$ cat config.mk
export PLATFORM = asap7
export DESIGN_NAME = sw_debounce
export DESIGN_NICKNAME = d
export VERILOG_FILES = /design/src/rtl/sesi_pkg.sv /design/src/rtl/sw_debounce_cell.sv /design/src/rtl/sw_debounce.sv
export SDC_FILE = /design/constraint.sdc
export NUM_CORES = 1
export LEC_CHECK = 0
export BUFFER_PORTS_ARGS = -buffer_cell BUFx3_ASAP7_75t_R
export CAP_MARGIN = 20
export CORE_ASPECT_RATIO = 1.75
export CORE_MARGIN = 1
export CORE_UTILIZATION = 41
export CORNER = TC
export CTS_CLUSTER_DIAMETER = 8
export DETAILED_ROUTE_END_ITERATION = 10
export GPL_TIMING_DRIVEN = 0
export MAX_ROUTING_LAYER = M5
export PLACE_DENSITY = 0.58
export SETUP_SLACK_MARGIN = 30.0
export SKIP_CTS_REPAIR_TIMING = 1
export SLEW_MARGIN = 5
export SYNTH_ARGS = -nofsm -noshare
export SYNTH_HDL_FRONTEND = slang
export SYNTH_SLANG_ARGS = --single-unit
$ cat constraint.sdc
# times in ps, capacitances in fF
create_clock -name clk -period 430 [get_ports clk]
set_input_delay 64.5 -clock clk [delete_from_list [all_inputs] [get_ports clk]]
set_output_delay 64.5 -clock clk [all_outputs]
set_load 5 [all_outputs]
$ cat src/rtl/sesi_pkg.sv
// Shared constants and helpers for the switch/LED board blocks.
package sesi_pkg;

    localparam int CLK_HZ            = 100000000;
    localparam int DB_CYCLES_DEFAULT = 1000000;   // 10 ms at CLK_HZ

    // Counter width able to hold 0 .. n-1 without wrapping.
    function automatic int db_width(input int n);
        return $clog2(n);
    endfunction

endpackage

$ cat src/rtl/sw_debounce_cell.sv
// One debounced switch channel: 2-flop synchroniser, persistence counter,
// accepted-level flop and registered rise/fall/toggle outputs.
module sw_debounce_cell
    import sesi_pkg::*;
#(
    parameter int DB_CYCLES = DB_CYCLES_DEFAULT
) (
    input  logic clk,
    input  logic rst_n,
    input  logic sw_i,
    output logic db_o,
    output logic rise_o,
    output logic fall_o,
    output logic tgl_o
);

    localparam int             CW      = db_width(DB_CYCLES);
    localparam logic [CW-1:0]  CNT_MAX = CW'(DB_CYCLES - 1);

    logic          sync1_q, sync2_q;
    logic [CW-1:0] cnt_q,  cnt_d;
    logic          db_q,   db_d;
    logic          rise_q, rise_d;
    logic          fall_q, fall_d;
    logic          tgl_q,  tgl_d;

    // The count only runs while the synchronised level disagrees with the
    // accepted one; any return to agreement restarts it from zero.
    always_comb begin
        cnt_d  = '0;
        db_d   = db_q;
        rise_d = 1'b0;
        fall_d = 1'b0;
        tgl_d  = tgl_q;
        if (sync2_q != db_q) begin
            if (cnt_q == CNT_MAX) begin
                db_d   = sync2_q;
                rise_d = sync2_q;
                fall_d = ~sync2_q;
                tgl_d  = tgl_q ^ sync2_q;
            end else begin
                cnt_d = cnt_q + 1'b1;
            end
        end
    end

    // NOTE: every flop here uses non-blocking assignment so the synchroniser
    // chain shifts by exactly one stage per edge.
    always_ff @(posedge clk or negedge rst_n) begin
        if (!rst_n) begin
            sync1_q <= 1'b0;
            sync2_q <= 1'b0;
            cnt_q   <= '0;
            db_q    <= 1'b0;
            rise_q  <= 1'b0;
            fall_q  <= 1'b0;
            tgl_q   <= 1'b0;
        end else begin
            sync1_q <= sw_i;
            sync2_q <= sync1_q;
            cnt_q   <= cnt_d;
            db_q    <= db_d;
            rise_q  <= rise_d;
            fall_q  <= fall_d;
            tgl_q   <= tgl_d;
        end
    end

    assign db_o   = db_q;
    assign rise_o = rise_q;
    assign fall_o = fall_q;
    assign tgl_o  = tgl_q;

endmodule

$ cat src/rtl/sw_debounce.sv
// N_SW independent switch debouncers feeding the LED blinker.
module sw_debounce
    import sesi_pkg::*;
#(
    parameter int DB_CYCLES = DB_CYCLES_DEFAULT,
    parameter int N_SW      = 8
) (
    input  logic            clk,
    input  logic            rst_n,
    input  logic [N_SW-1:0] sw,
    output logic [N_SW-1:0] sw_db,
    output logic [N_SW-1:0] sw_rise,
    output logic [N_SW-1:0] sw_fall,
    output logic [N_SW-1:0] sw_tgl
);

    // A one-cycle window would make the counter zero bits wide.
    if (DB_CYCLES < 2) begin : g_bad_db_cycles
        $error("sw_debounce: DB_CYCLES must be at least 2");
    end

    for (genvar i = 0; i < N_SW; i++) begin : g_cell
        sw_debounce_cell #(
            .DB_CYCLES (DB_CYCLES)
        ) u_cell (
            .clk    (clk),
            .rst_n  (rst_n),
            .sw_i   (sw[i]),
            .db_o   (sw_db[i]),
            .rise_o (sw_rise[i]),
            .fall_o (sw_fall[i]),
            .tgl_o  (sw_tgl[i])
        );
    end

endmodule

==> metrics.cfg, run 1 <==
[run_status]
status = completed

[clock_tree]
htreeDepth = 1
clkLatencyLatePin_ps = 80
cts.sinks = 208
clockBufferDepth = 3
cts-buffers-inserted = 13
cts.reportedPaths.clkPinSlew_ps = 17
cts_tree = done
cts-root-buf = BUFx8

[place]
port_buffers = 41
place_worst_setup_slack_ps = 78.9
dpl.hpwl_um = 1670
place_congestion = 0.594

[critical_path]
worstSetupStartpointType = flip-flop
reg2reg_depth = 7
worstSetupStartpoint = g_cell[4].u_cell.cnt_q[0]
r2r_setup_slack_ps = 73
cp_max_fo = 10
rr_startpoint = g_cell[4].u_cell.cnt_q[0]
crit_type = flip-flop to flip-flop
crit_slowest_cell = DFFASRHQNx1
worstPathCellList = OR5x1 -> BUFx3 -> OR5x1 -> BUFx3 -> OR3x1 -> XOR2x2 -> AND2x2
crit_family = simple AND/OR/NAND/NOR gates
end_kind = flip-flop
crit_buf_inv = 2
cp_num_cells = 7
worst_ep_required_time_ps = 491
worstPathArrival_ps = 419
slowest_delay_ps = 78

[die]
initial_core_util_pct = 41.6
core_um2 = 348
num_rows = 91
die_x_um = 16.2
ioPinCount = 42
die_h_um = 26.8
die-area_um2 = 435

[yosys]
synth-seq-cells = 208
syn_avg_cell_area_um2 = 0.157
ys_types = 28
syn_area_um2 = 145
yosysSeqAreaShare_pct = 54.5
synth_cells = 923
synth_warnings = 1

[layout]
fin_nets = 1217
nFillCells = 1774
n_antenna_cell = 0
area_growth_pct = 17.4
multiInputGateArea_um2 = 57.9
drive_gt1_share_pct = 22.3
postLayoutCoreUtil_pct = 48.9
regArea_um2 = 78.8

[sta]
slew_violations = 0
rsz0062_at_grt = no
finalSetupTns_ps = 0
period_needed_ps = 357
hold_viol = 0
max_slew.worst_pin.slew_ps = 141
setup_slack_ps = 72.6
skew_ps = 7.05
finalSetupViolCount = 0
final.period_utilization_pct = 83.1
fmax_mhz = 2800
relSlewSlack_pct = 56.1

[run]
cap_violations = 0

[global_route]
grt_pass1_wl_um = 3970
first_global_vias = 8634
grtUsageTotal_pct = 8.59
grt_max_degree = 61
grt-ovfl-total = 0

[pwr]
p_per_area_nw_per_um2 = 4740
ir_drop_mv = 2.20
leakagePower_nw = 118

[routing]
viasPerCell = 6.36
wirelength_um = 2350
drtPass1Iterations = 4
m2_length_um = 891
drtAntennaViolNets = 0
drt-initial-drc-count = 193
post_drt_wl_per_cell_um = 1.69
routed-wl-m4_um = 95
vias = 8854
route.m3.wl_um = 1320
drc = 0

[min_path]
hold_class = input pin to asynchronous set/reset pin

-- final timing paths --
| check | endpoint |
|---|---|
| setup / recovery | g_cell[4].u_cell.cnt_q[17] |
| hold / removal | g_cell[4].u_cell.sync1_q |
| setup reg to reg | g_cell[4].u_cell.cnt_q[17] |
| hold reg to reg | g_cell[7].u_cell.sync2_q |
| max in group asynchronous | g_cell[5].u_cell.cnt_q[19] |
| min in group clk | g_cell[2].u_cell.sync1_q |
-- placed cells by master (no fill, tap or decap) --
cell type	count
AND2x2	37
AND2x4	2
AND3x1	126
AND3x2	2
AND4x1	25
AND5x1	12
AO21x1	2
AOI21x1	7
BUFx16f	10
BUFx2	66
BUFx24	3
BUFx3	47
BUFx6f	1
BUFx8	3
CKINVDCx10	1
DFFASRHQNx1	208
INVx1	86
INVx2	1
INVx4	2
INVx6	2
NAND2x1	90
NOR2x1	19
NOR3x2	1
OA211x2	3
OA21x2	7
OAI21x1	39
OR2x2	36
OR3x1	49
OR4x1	38
OR5x1	26
OR5x2	1
TIEHIx1	208
XNOR2x1	6
XNOR2x2	18
XOR2x2	27
-- cell families after synthesis --
logic type	Yosys count	share of synthesized area (%)
other	1	0.0302
XOR/XNOR	51	5.72
AO/OA/AOI/OAI	58	4.57
buffers and inverters	141	5.43
flip-flops	208	54.5
AND/OR/NAND/NOR	464	29.7
-- metal layers --
metal	up-vias	share of wire (%)	global-route usage (%)
M1	3463	-	-
M2	5165	38	14.0
M3	192	56	15.3
M4	34	4.0	1.01
M5	0	1.8	1.33
M6	0	0	-
M7	-	0	-
-- report_power, final --
part           total (W)  internal, W  switching [W]
sequential      0.000346     0.000336     0.00000977
clock           0.000401     0.000195       0.000206
combinational  0.0000589    0.0000208      0.0000380
-- stage by stage --
step                      cells  cell area (um^2)  hold slack, ps  total power [W]
after floorplan            1130               154            43.3         0.000389
after global placement     1353               163            46.8         0.000407
after detailed placement   1356               164            47.4         0.000411
after CTS                  1375               169           -19.1         0.000813
after global routing       1393               170           -1.23         0.000835
final                      1393               170           0.398         0.000806
-- final cells by class --
class / count / area share (%)
Sequential cell: 208 / 46.4
Buffer: 54 / 2.38
Tap cell: 182 / 3.12
Inverter: 87 / 2.25
Clock inverter: 5 / 0.446
Tie cell: 208 / 5.36
Clock buffer: 14 / 2.24
Timing Repair Buffer: 62 / 3.69
Multi-Input combinational cell: 573 / 34.1
-- cells in the mapped netlist --
cell type | number | share of area [%]
AND2x2 | 37 | 2.2
AND2x4 | 2 | 0.20
AND3x1 | 126 | 7.6
AND3x2 | 2 | 0.14
AND4x1 | 25 | 1.8
AND5x1 | 12 | 0.97
AO21x1 | 2 | 0.12
AOI21x1 | 7 | 0.56
BUFx2 | 47 | 2.4
BUFx3 | 7 | 0.42
DFFASRHQNx1 | 208 | 55
INVx1 | 86 | 2.6
INVx2 | 1 | 0.040
NAND2x1 | 90 | 5.4
NOR2x1 | 19 | 1.1
NOR3x2 | 1 | 0.20
OA211x2 | 3 | 0.24
OA21x2 | 7 | 0.49
OAI21x1 | 39 | 3.1
OR2x2 | 36 | 2.2
OR3x1 | 49 | 3.0
OR4x1 | 38 | 2.7
OR5x1 | 26 | 2.1
OR5x2 | 1 | 0.091
TIEHIx1 | 1 | 0.030
XNOR2x1 | 6 | 0.73
XNOR2x2 | 18 | 2.0
XOR2x2 | 27 | 3.0
-- sequential cells by signal (all words and copies together) (netlist names) --
| name | count |
|---|---|
| g_cell.u_cell.rise_o | 8 |
| g_cell.u_cell.cnt_q | 160 |
| g_cell.u_cell.sync2_q | 8 |
| g_cell.u_cell.sync1_q | 8 |
| g_cell.u_cell.db_o | 8 |
| g_cell.u_cell.tgl_o | 8 |
| g_cell.u_cell.fall_o | 8 |
Power figures use the tool's default switching activity.
==> run 2, diff against run 1 <==
--- a/config.mk
+++ b/config.mk
@@ -5,6 +5,7 @@
 export SDC_FILE = /design/constraint.sdc
 export NUM_CORES = 1
 export LEC_CHECK = 0
+export ABC_AREA = 1
 export BUFFER_PORTS_ARGS = -buffer_cell BUFx3_ASAP7_75t_R
 export CAP_MARGIN = 20
 export CORE_ASPECT_RATIO = 1.75
@@ -15,7 +16,7 @@
 export DETAILED_ROUTE_END_ITERATION = 10
 export GPL_TIMING_DRIVEN = 0
 export MAX_ROUTING_LAYER = M5
-export PLACE_DENSITY = 0.58
+export PLACE_DENSITY = 0.6
 export SETUP_SLACK_MARGIN = 30.0
 export SKIP_CTS_REPAIR_TIMING = 1
 export SLEW_MARGIN = 5
==> constraint.sdc (replaced) <==
# times in ps, capacitances in fF
create_clock -name clk -period 310 [get_ports clk]
set_input_delay 46.5 -clock clk [delete_from_list [all_inputs] [get_ports clk]]
set_output_delay 46.5 -clock clk [all_outputs]
set_load 5 [all_outputs]
==> run 2 against run 1 <==
Against the previous run:
- setup slack lost 30 ps
- utilization shrank 0.80 points
- die area rose by 23%
- synthesized cell count up 43%
- non-clock buffer count grew 7
- hold slack improved by 9.4 ps
- critical path type is now flip-flop to primary output
- largest cell class is now multi-input combinational cells
==> metrics.cfg, run 2 <==
[run_status]
status = completed

[routing]
drtPass1Iterations = 4  ; unchanged
vias = 11153  ; +26%
viasPerCell = 6.11  ; -3.8%
post_drt_wl_per_cell_um = 1.63  ; -3.4%
wirelength_um = 2980  ; +26%
drc = 0  ; unchanged
drt-initial-drc-count = 181  ; -6.2%
drtAntennaViolNets = 0  ; unchanged

[critical_path]
worst_ep_required_time_ps = 264  ; -228 ps
r2r_setup_slack_ps = 44  ; -29 ps
worstPathArrival_ps = 221  ; -198 ps
end_kind = primary output
cp_max_fo = 4  ; -6
reg2reg_depth = 6  ; -1
crit_type = flip-flop to primary output
rr_startpoint = g_cell[7].u_cell.cnt_q[0]
worstSetupStartpointType = flip-flop
r2r_end = g_cell[7].u_cell.cnt_q[12]

[yosys]
synth.most_common_cell = DFFASRHQNx1
synthArstFlopShare_pct = 100  ; unchanged
netlist.area_leader.share_pct = 43.4  ; -11 points
synthTopCellsByCount = DFFASRHQNx1 (208), INVx1 (203), NOR2x1 (192), NAND2x1 (146), AND3x1 (91)
synth_warnings = 1  ; unchanged
synth_cells = 1317  ; +43%
synth-seq-cells = 208  ; unchanged
synth_top_cell_by_area = DFFASRHQNx1
ys.flop_type = DFFASRHQNx1
syn_avg_cell_area_um2 = 0.138  ; -12%
yosysSeqAreaShare_pct = 43.4  ; -11 points
syn_area_um2 = 182  ; +26%
ys_types = 33  ; +18%
yosys-top-cells-area = DFFASRHQNx1 (43%), NOR2x1 (9.2%), NAND2x1 (7.0%), NAND3x1 (6.0%), INVx1 (4.9%)

[die]
initial_core_util_pct = 41.6  ; about the same
num_rows = 102  ; +12%
die_h_um = 29.9  ; +11%
die_x_um = 17.9  ; +11%
ioPinCount = 42  ; unchanged
die-area_um2 = 535  ; +23%
core_um2 = 437  ; +26%

[sta]
slew_violations = 0  ; unchanged
skew_ps = 6.63  ; -0.418 ps
holdWs_ps = 9.82  ; +9.42 ps
rsz0062_at_grt = no
hold_viol = 0  ; unchanged
finalSetupViolCount = 0  ; unchanged
period_needed_ps = 267
fmax_mhz = 3740
setup_slack_ps = 42.9  ; -29.6 ps
final.period_utilization_pct = 86.2
relSlewSlack_pct = 61.6  ; +5.6 points
max_slew.worst_pin.slew_ps = 123  ; -17.8 ps

[place]
dpl.cell_count = 1772  ; +31%
post_dp_cell_area_um2 = 202  ; +23%
place_congestion = 0.591  ; -0.61%
place_worst_setup_slack_ps = 44.8  ; -34.0 ps
port_buffers = 41  ; unchanged
dpl.hpwl_um = 2250  ; +35%

[pwr]
leakagePower_nw = 142  ; +20%
power.share.sequential_pct = 38.9  ; -4.0 points
ir_drop_mv = 5.96  ; +170%
p_per_area_nw_per_um2 = 5820  ; +23%
power.total_w = 0.00122  ; +52%
power.internal_w = 0.000828  ; +50%
p_switching_w = 0.000394  ; +55%
p_clk_share_pct = 53.5  ; +3.7 points
comb_power_share_pct = 7.6  ; +0.3 points
swShare_pct = 32.2  ; +0.78 points

[layout]
largest_register_ffs = 160  ; unchanged
finish.instance_area_um2 = 210  ; +24%
fin_cells = 1824  ; +31%
largest-register = g_cell.u_cell.cnt_q
n_antenna_cell = 0  ; unchanged
final_cell_mix = DFFASRHQNx1 (208), TIEHIx1 (208), INVx1 (203)
nFillCells = 2391  ; +35%
fin_nets = 1622  ; +33%
drive_gt1_share_pct = 18.0  ; -4.3 points
area_growth_pct = 15.6

[clock_tree]
clockBufferDepth = 3  ; unchanged
clkLatencyLatePin_ps = 82  ; +2 ps
cts.sinks = 208  ; unchanged
cts_tree = done
htreeDepth = 1  ; unchanged
cts-root-buf = BUFx8
cts.reportedPaths.clkPinSlew_ps = 16  ; about the same
cts-buffers-inserted = 15  ; +2

[global_route]
grt-ovfl-total = 0  ; unchanged
first_global_vias = 11228  ; +30%
grtUsageTotal_pct = 8.87  ; +0.28 points
grt_pass1_wl_um = 5030  ; +26%
grt_max_degree = 78  ; +28%

[min_path]
hold_class = input pin to asynchronous set/reset pin

[run]
cap_violations = 0  ; unchanged

-- run 2: cell count changes after synthesis, sizes merged, moves of 27 or more --
cell / before / now
NOR2: 19 / 206
INV: 87 / 224
NAND2: 90 / 160
NAND3: 0 / 69
AO21: 2 / 61
AOI21: 7 / 62
AND3: 128 / 91
OR3: 49 / 12
NOR3: 1 / 37
OR2: 36 / 3
OR4: 38 / 5
OR5: 27 / 0
-- run 2: critical path, stage by stage, from the launching register on --
cell,delay (ps)
DFFASRHQNx1,69
INVx2,23
BUFx2,23
BUFx3,22
-- run 2: power by group through the flow --
stage               clock (W)  combinational, W  sequential (W)
floorplan                   0         0.0000582        0.000486
global placement            0         0.0000811        0.000488
detailed placement          0         0.0000873        0.000487
CTS                  0.000670         0.0000874        0.000476
global route         0.000692         0.0000998        0.000476
finish               0.000653         0.0000929        0.000476
-- run 2: per-stage QoR --
| stage | util (%) | TNS, ps |
|---|---|---|
| after floorplan | - | 0 |
| after global placement | 45.8 | -2166 |
| after detailed placement | 46.1 | 0 |
| after CTS | 47.6 | 0 |
| after global routing | 48.1 | 0 |
| final | 48.1 | 0 |
-- run 2: worst max-delay path by stage --
stage                                 endpoint  slack (ps)  cells after the start                        from
finish                                sw_db[4]          43                      3       g_cell[4].u_cell.db_o
global route                          sw_db[4]          33                      3       g_cell[4].u_cell.db_o
CTS                                   sw_db[4]          39                      3       g_cell[4].u_cell.db_o
detailed placement  g_cell[1].u_cell.cnt_q[18]          45                      8   g_cell[1].u_cell.cnt_q[9]
global placement        g_cell[1].u_cell.tgl_o         -29                      1                       rst_n
floorplan           g_cell[7].u_cell.cnt_q[16]          69                      7  g_cell[7].u_cell.cnt_q[13]
-- run 2: layout make-up --
| type | instances | area [um^2] | area share (%) |
|---|---|---|---|
| clock buffers | 17 | 4.62 | 2.20 |
| inverters | 224 | 10.1 | 4.82 |
| flip-flops and latches | 208 | 78.8 | 37.5 |
| well taps | 204 | 5.95 | 2.83 |
| repair buffers | 71 | 6.93 | 3.30 |
| tie cells | 208 | 9.10 | 4.33 |
| multi-input cells | 832 | 88.2 | 42.0 |
| plain buffers | 52 | 4.64 | 2.21 |
| clock inverters | 8 | 1.76 | 0.840 |
-- run 2: logic make-up after synthesis --
family	Yosys count	share of synthesized area [%]
AOI/OAI and AO/OA	179	10.4
xor gates and xnor gates	18	1.59
buffers and inverters	276	8.12
DFF	208	43.4
other	1	0.0241
and+or+nand+nor	635	36.5
-- run 2: layer usage --
metal,global-route usage (%),wire [um]
M2,13.0,1020
M3,17.0,1780
M4,0.859,108
M5,1.50,70
M6,-,0
M7,-,0
==> run 3, diff against run 2 <==
--- a/config.mk
+++ b/config.mk
@@ -12,6 +12,7 @@
 export CORE_MARGIN = 1
 export CORE_UTILIZATION = 41
 export CORNER = TC
+export CTS_BUF_LIST = BUFx2_ASAP7_75t_R
 export CTS_CLUSTER_DIAMETER = 8
 export DETAILED_ROUTE_END_ITERATION = 10
 export GPL_TIMING_DRIVEN = 0
@@ -19,6 +20,7 @@
 export PLACE_DENSITY = 0.6
 export SETUP_SLACK_MARGIN = 30.0
 export SKIP_CTS_REPAIR_TIMING = 1
+export SKIP_LAST_GASP = 1
 export SLEW_MARGIN = 5
 export SYNTH_ARGS = -nofsm -noshare
 export SYNTH_HDL_FRONTEND = slang
==> run 3 against run 2 <==
Against the previous run:
- setup slack better by 1.0 ps
- fmax is 0.39% higher
- global-route usage is 0.17 points higher
- largest cell class unchanged
==> metrics.cfg, run 3 (synthesis results as in run 2) <==
[run]
cap_violations = 0  ; unchanged

[sta]
hold_viol = 0  ; unchanged
slew_violations = 0  ; unchanged
fmax_mhz = 3760  ; +0.39%
final.period_utilization_pct = 85.8  ; -0.34 points
finalSetupViolCount = 0  ; unchanged
period_needed_ps = 266  ; -1.04 ps
max_slew.worst_pin.slew_ps = 146  ; +23.7 ps
skew_ps = 10.6  ; +4.00 ps
relSlewSlack_pct = 54.2  ; -7.4 points
rsz0062_at_grt = yes

[global_route]
grtUsageTotal_pct = 9.04  ; +0.17 points
grt_max_degree = 78  ; unchanged
grt_pass1_wl_um = 5080  ; +1.1%
first_global_vias = 11389  ; +1.4%
grt-ovfl-total = 0  ; unchanged

[clock_tree]
clkLatencyLatePin_ps = 95  ; +13 ps
htreeDepth = 2  ; +1
cts.reportedPaths.clkPinSlew_ps = 25  ; +9 ps
clockBufferDepth = 3  ; unchanged
cts.sinks = 208  ; unchanged
cts-buffers-inserted = 38  ; +23
cts_tree = done
cts-root-buf = BUFx2

[critical_path]
crit_type = flip-flop to flip-flop
worst_ep_required_time_ps = 383  ; +120 ps
cp_max_fo = 7  ; +3
slowest_delay_ps = 78  ; +9 ps
end_kind = flip-flop
crit_slowest_cell = DFFASRHQNx1
worstSetupStartpointType = flip-flop
worstPathArrival_ps = 339  ; +119 ps
r2r_setup_slack_ps = 44  ; about the same
worstPathCellList = NOR2x2 -> NAND2x2 -> NOR3x1 -> INVx2 -> AO21x1 -> NOR2x1

[layout]
n_antenna_cell = 0  ; unchanged
area_growth_pct = 16.1
largest_register_ffs = 160  ; unchanged
finish.instance_area_um2 = 211  ; +0.42%
postLayoutCoreUtil_pct = 48.3  ; +0.20 points
nFillCells = 2455  ; +2.7%
final_cell_mix = DFFASRHQNx1 (208), TIEHIx1 (208), INVx1 (202)
drive_gt1_share_pct = 21.2  ; +3.2 points
fin_nets = 1674  ; +3.2%
largest-register = g_cell.u_cell.cnt_q

[routing]
viasPerCell = 6.05  ; -1.1%
vias = 11416  ; +2.4%
drt-initial-drc-count = 203  ; +12%
wirelength_um = 3040  ; +2.2%
drtPass1Iterations = 4  ; unchanged
drtAntennaViolNets = 0  ; unchanged
post_drt_wl_per_cell_um = 1.61  ; -1.2%
drc = 0  ; unchanged

[pwr]
power.share.sequential_pct = 45.8  ; +6.9 points
ir_drop_mv = 2.47  ; -58%
swShare_pct = 34.7  ; +2.5 points
p_per_area_nw_per_um2 = 4890  ; -16%
leakagePower_nw = 144  ; +1.4%
p_clk_share_pct = 44.9  ; -8.6 points
p_switching_w = 0.000358  ; -9.2%
power.internal_w = 0.000673  ; -19%
comb_power_share_pct = 9.3  ; +1.7 points

[die]
initial_core_util_pct = 41.6  ; unchanged
die_h_um = 29.9  ; unchanged
ioPinCount = 42  ; unchanged
core_um2 = 437  ; unchanged
die-area_um2 = 535  ; unchanged
die_x_um = 17.9  ; unchanged
num_rows = 102  ; unchanged

[min_path]
hold_class = input pin to asynchronous set/reset pin

[run_status]
status = completed

[place]
post_dp_cell_area_um2 = 202  ; unchanged
port_buffers = 41  ; unchanged
dpl.hpwl_um = 2250  ; unchanged
place_congestion = 0.591  ; unchanged

-- run 3: path summary, 6_finish.rpt --
path | from | to | depth (start not counted)
max in group asynchronous | rst_n | g_cell[6].u_cell.fall_o | 6
worst min-delay path | rst_n | g_cell[7].u_cell.sync1_q | 4
min in group clk | sw[7] | g_cell[7].u_cell.sync1_q | 5
worst max-delay path | g_cell[7].u_cell.cnt_q[0] | g_cell[7].u_cell.cnt_q[12] | 6
worst max register to register | g_cell[7].u_cell.cnt_q[0] | g_cell[7].u_cell.cnt_q[12] | 6
worst min register to register | g_cell[6].u_cell.sync1_q | g_cell[6].u_cell.sync2_q | 1
-- run 3: layer usage --
metal,global-route usage [%],up-vias,wire (um)
M1,-,4602,-
M2,12.8,6467,1020
M3,17.0,268,1800
M4,1.42,79,132
M5,1.89,0,87
M6,-,0,0
M7,-,-,0
-- run 3: stage by stage --
stage          hold slack (ps)  setup slack (ps)  power [W]  cells  setup TNS (ps)
6_report                  15.5              44.0    0.00103   1888               0
5_1_grt                   1.53              22.1    0.00108   1888               0
4_1_cts                  -63.0              21.7    0.00104   1832               0
3_5_place_dp              46.9              44.8   0.000575   1772               0
3_3_place_gp              46.7             -28.7   0.000569   1769           -2166
2_1_floorplan             25.3              68.6   0.000545   1524               0
-- run 3: cell type report --
class	count	area, um^2	area share (%)
inverters	224	10.1	4.80
clock buffers	56	4.08	1.93
tie cells	208	9.10	4.31
well taps	204	5.95	2.82
clock inverters	4	0.233	0.111
repair buffers	100	9.75	4.62
plain buffers	52	4.74	2.25
flip-flops and latches	208	78.8	37.4
multi-input cells	832	88.2	41.8
-- run 3: power groups by stage --
stage               Combinational (W)  Sequential [W]  Clock (W)
finish                      0.0000955        0.000472   0.000463
global route                 0.000102        0.000473   0.000508
CTS                         0.0000874        0.000472   0.000480
detailed placement          0.0000873        0.000487          0
global placement            0.0000811        0.000488          0
floorplan                   0.0000582        0.000486          0
-- run 3: critical path: cells and delay by family (launching register included) --
kind	cells	cell delay, ps
buf+inv	1	24
compound gates	1	29
simple gates	4	112
flops	1	78
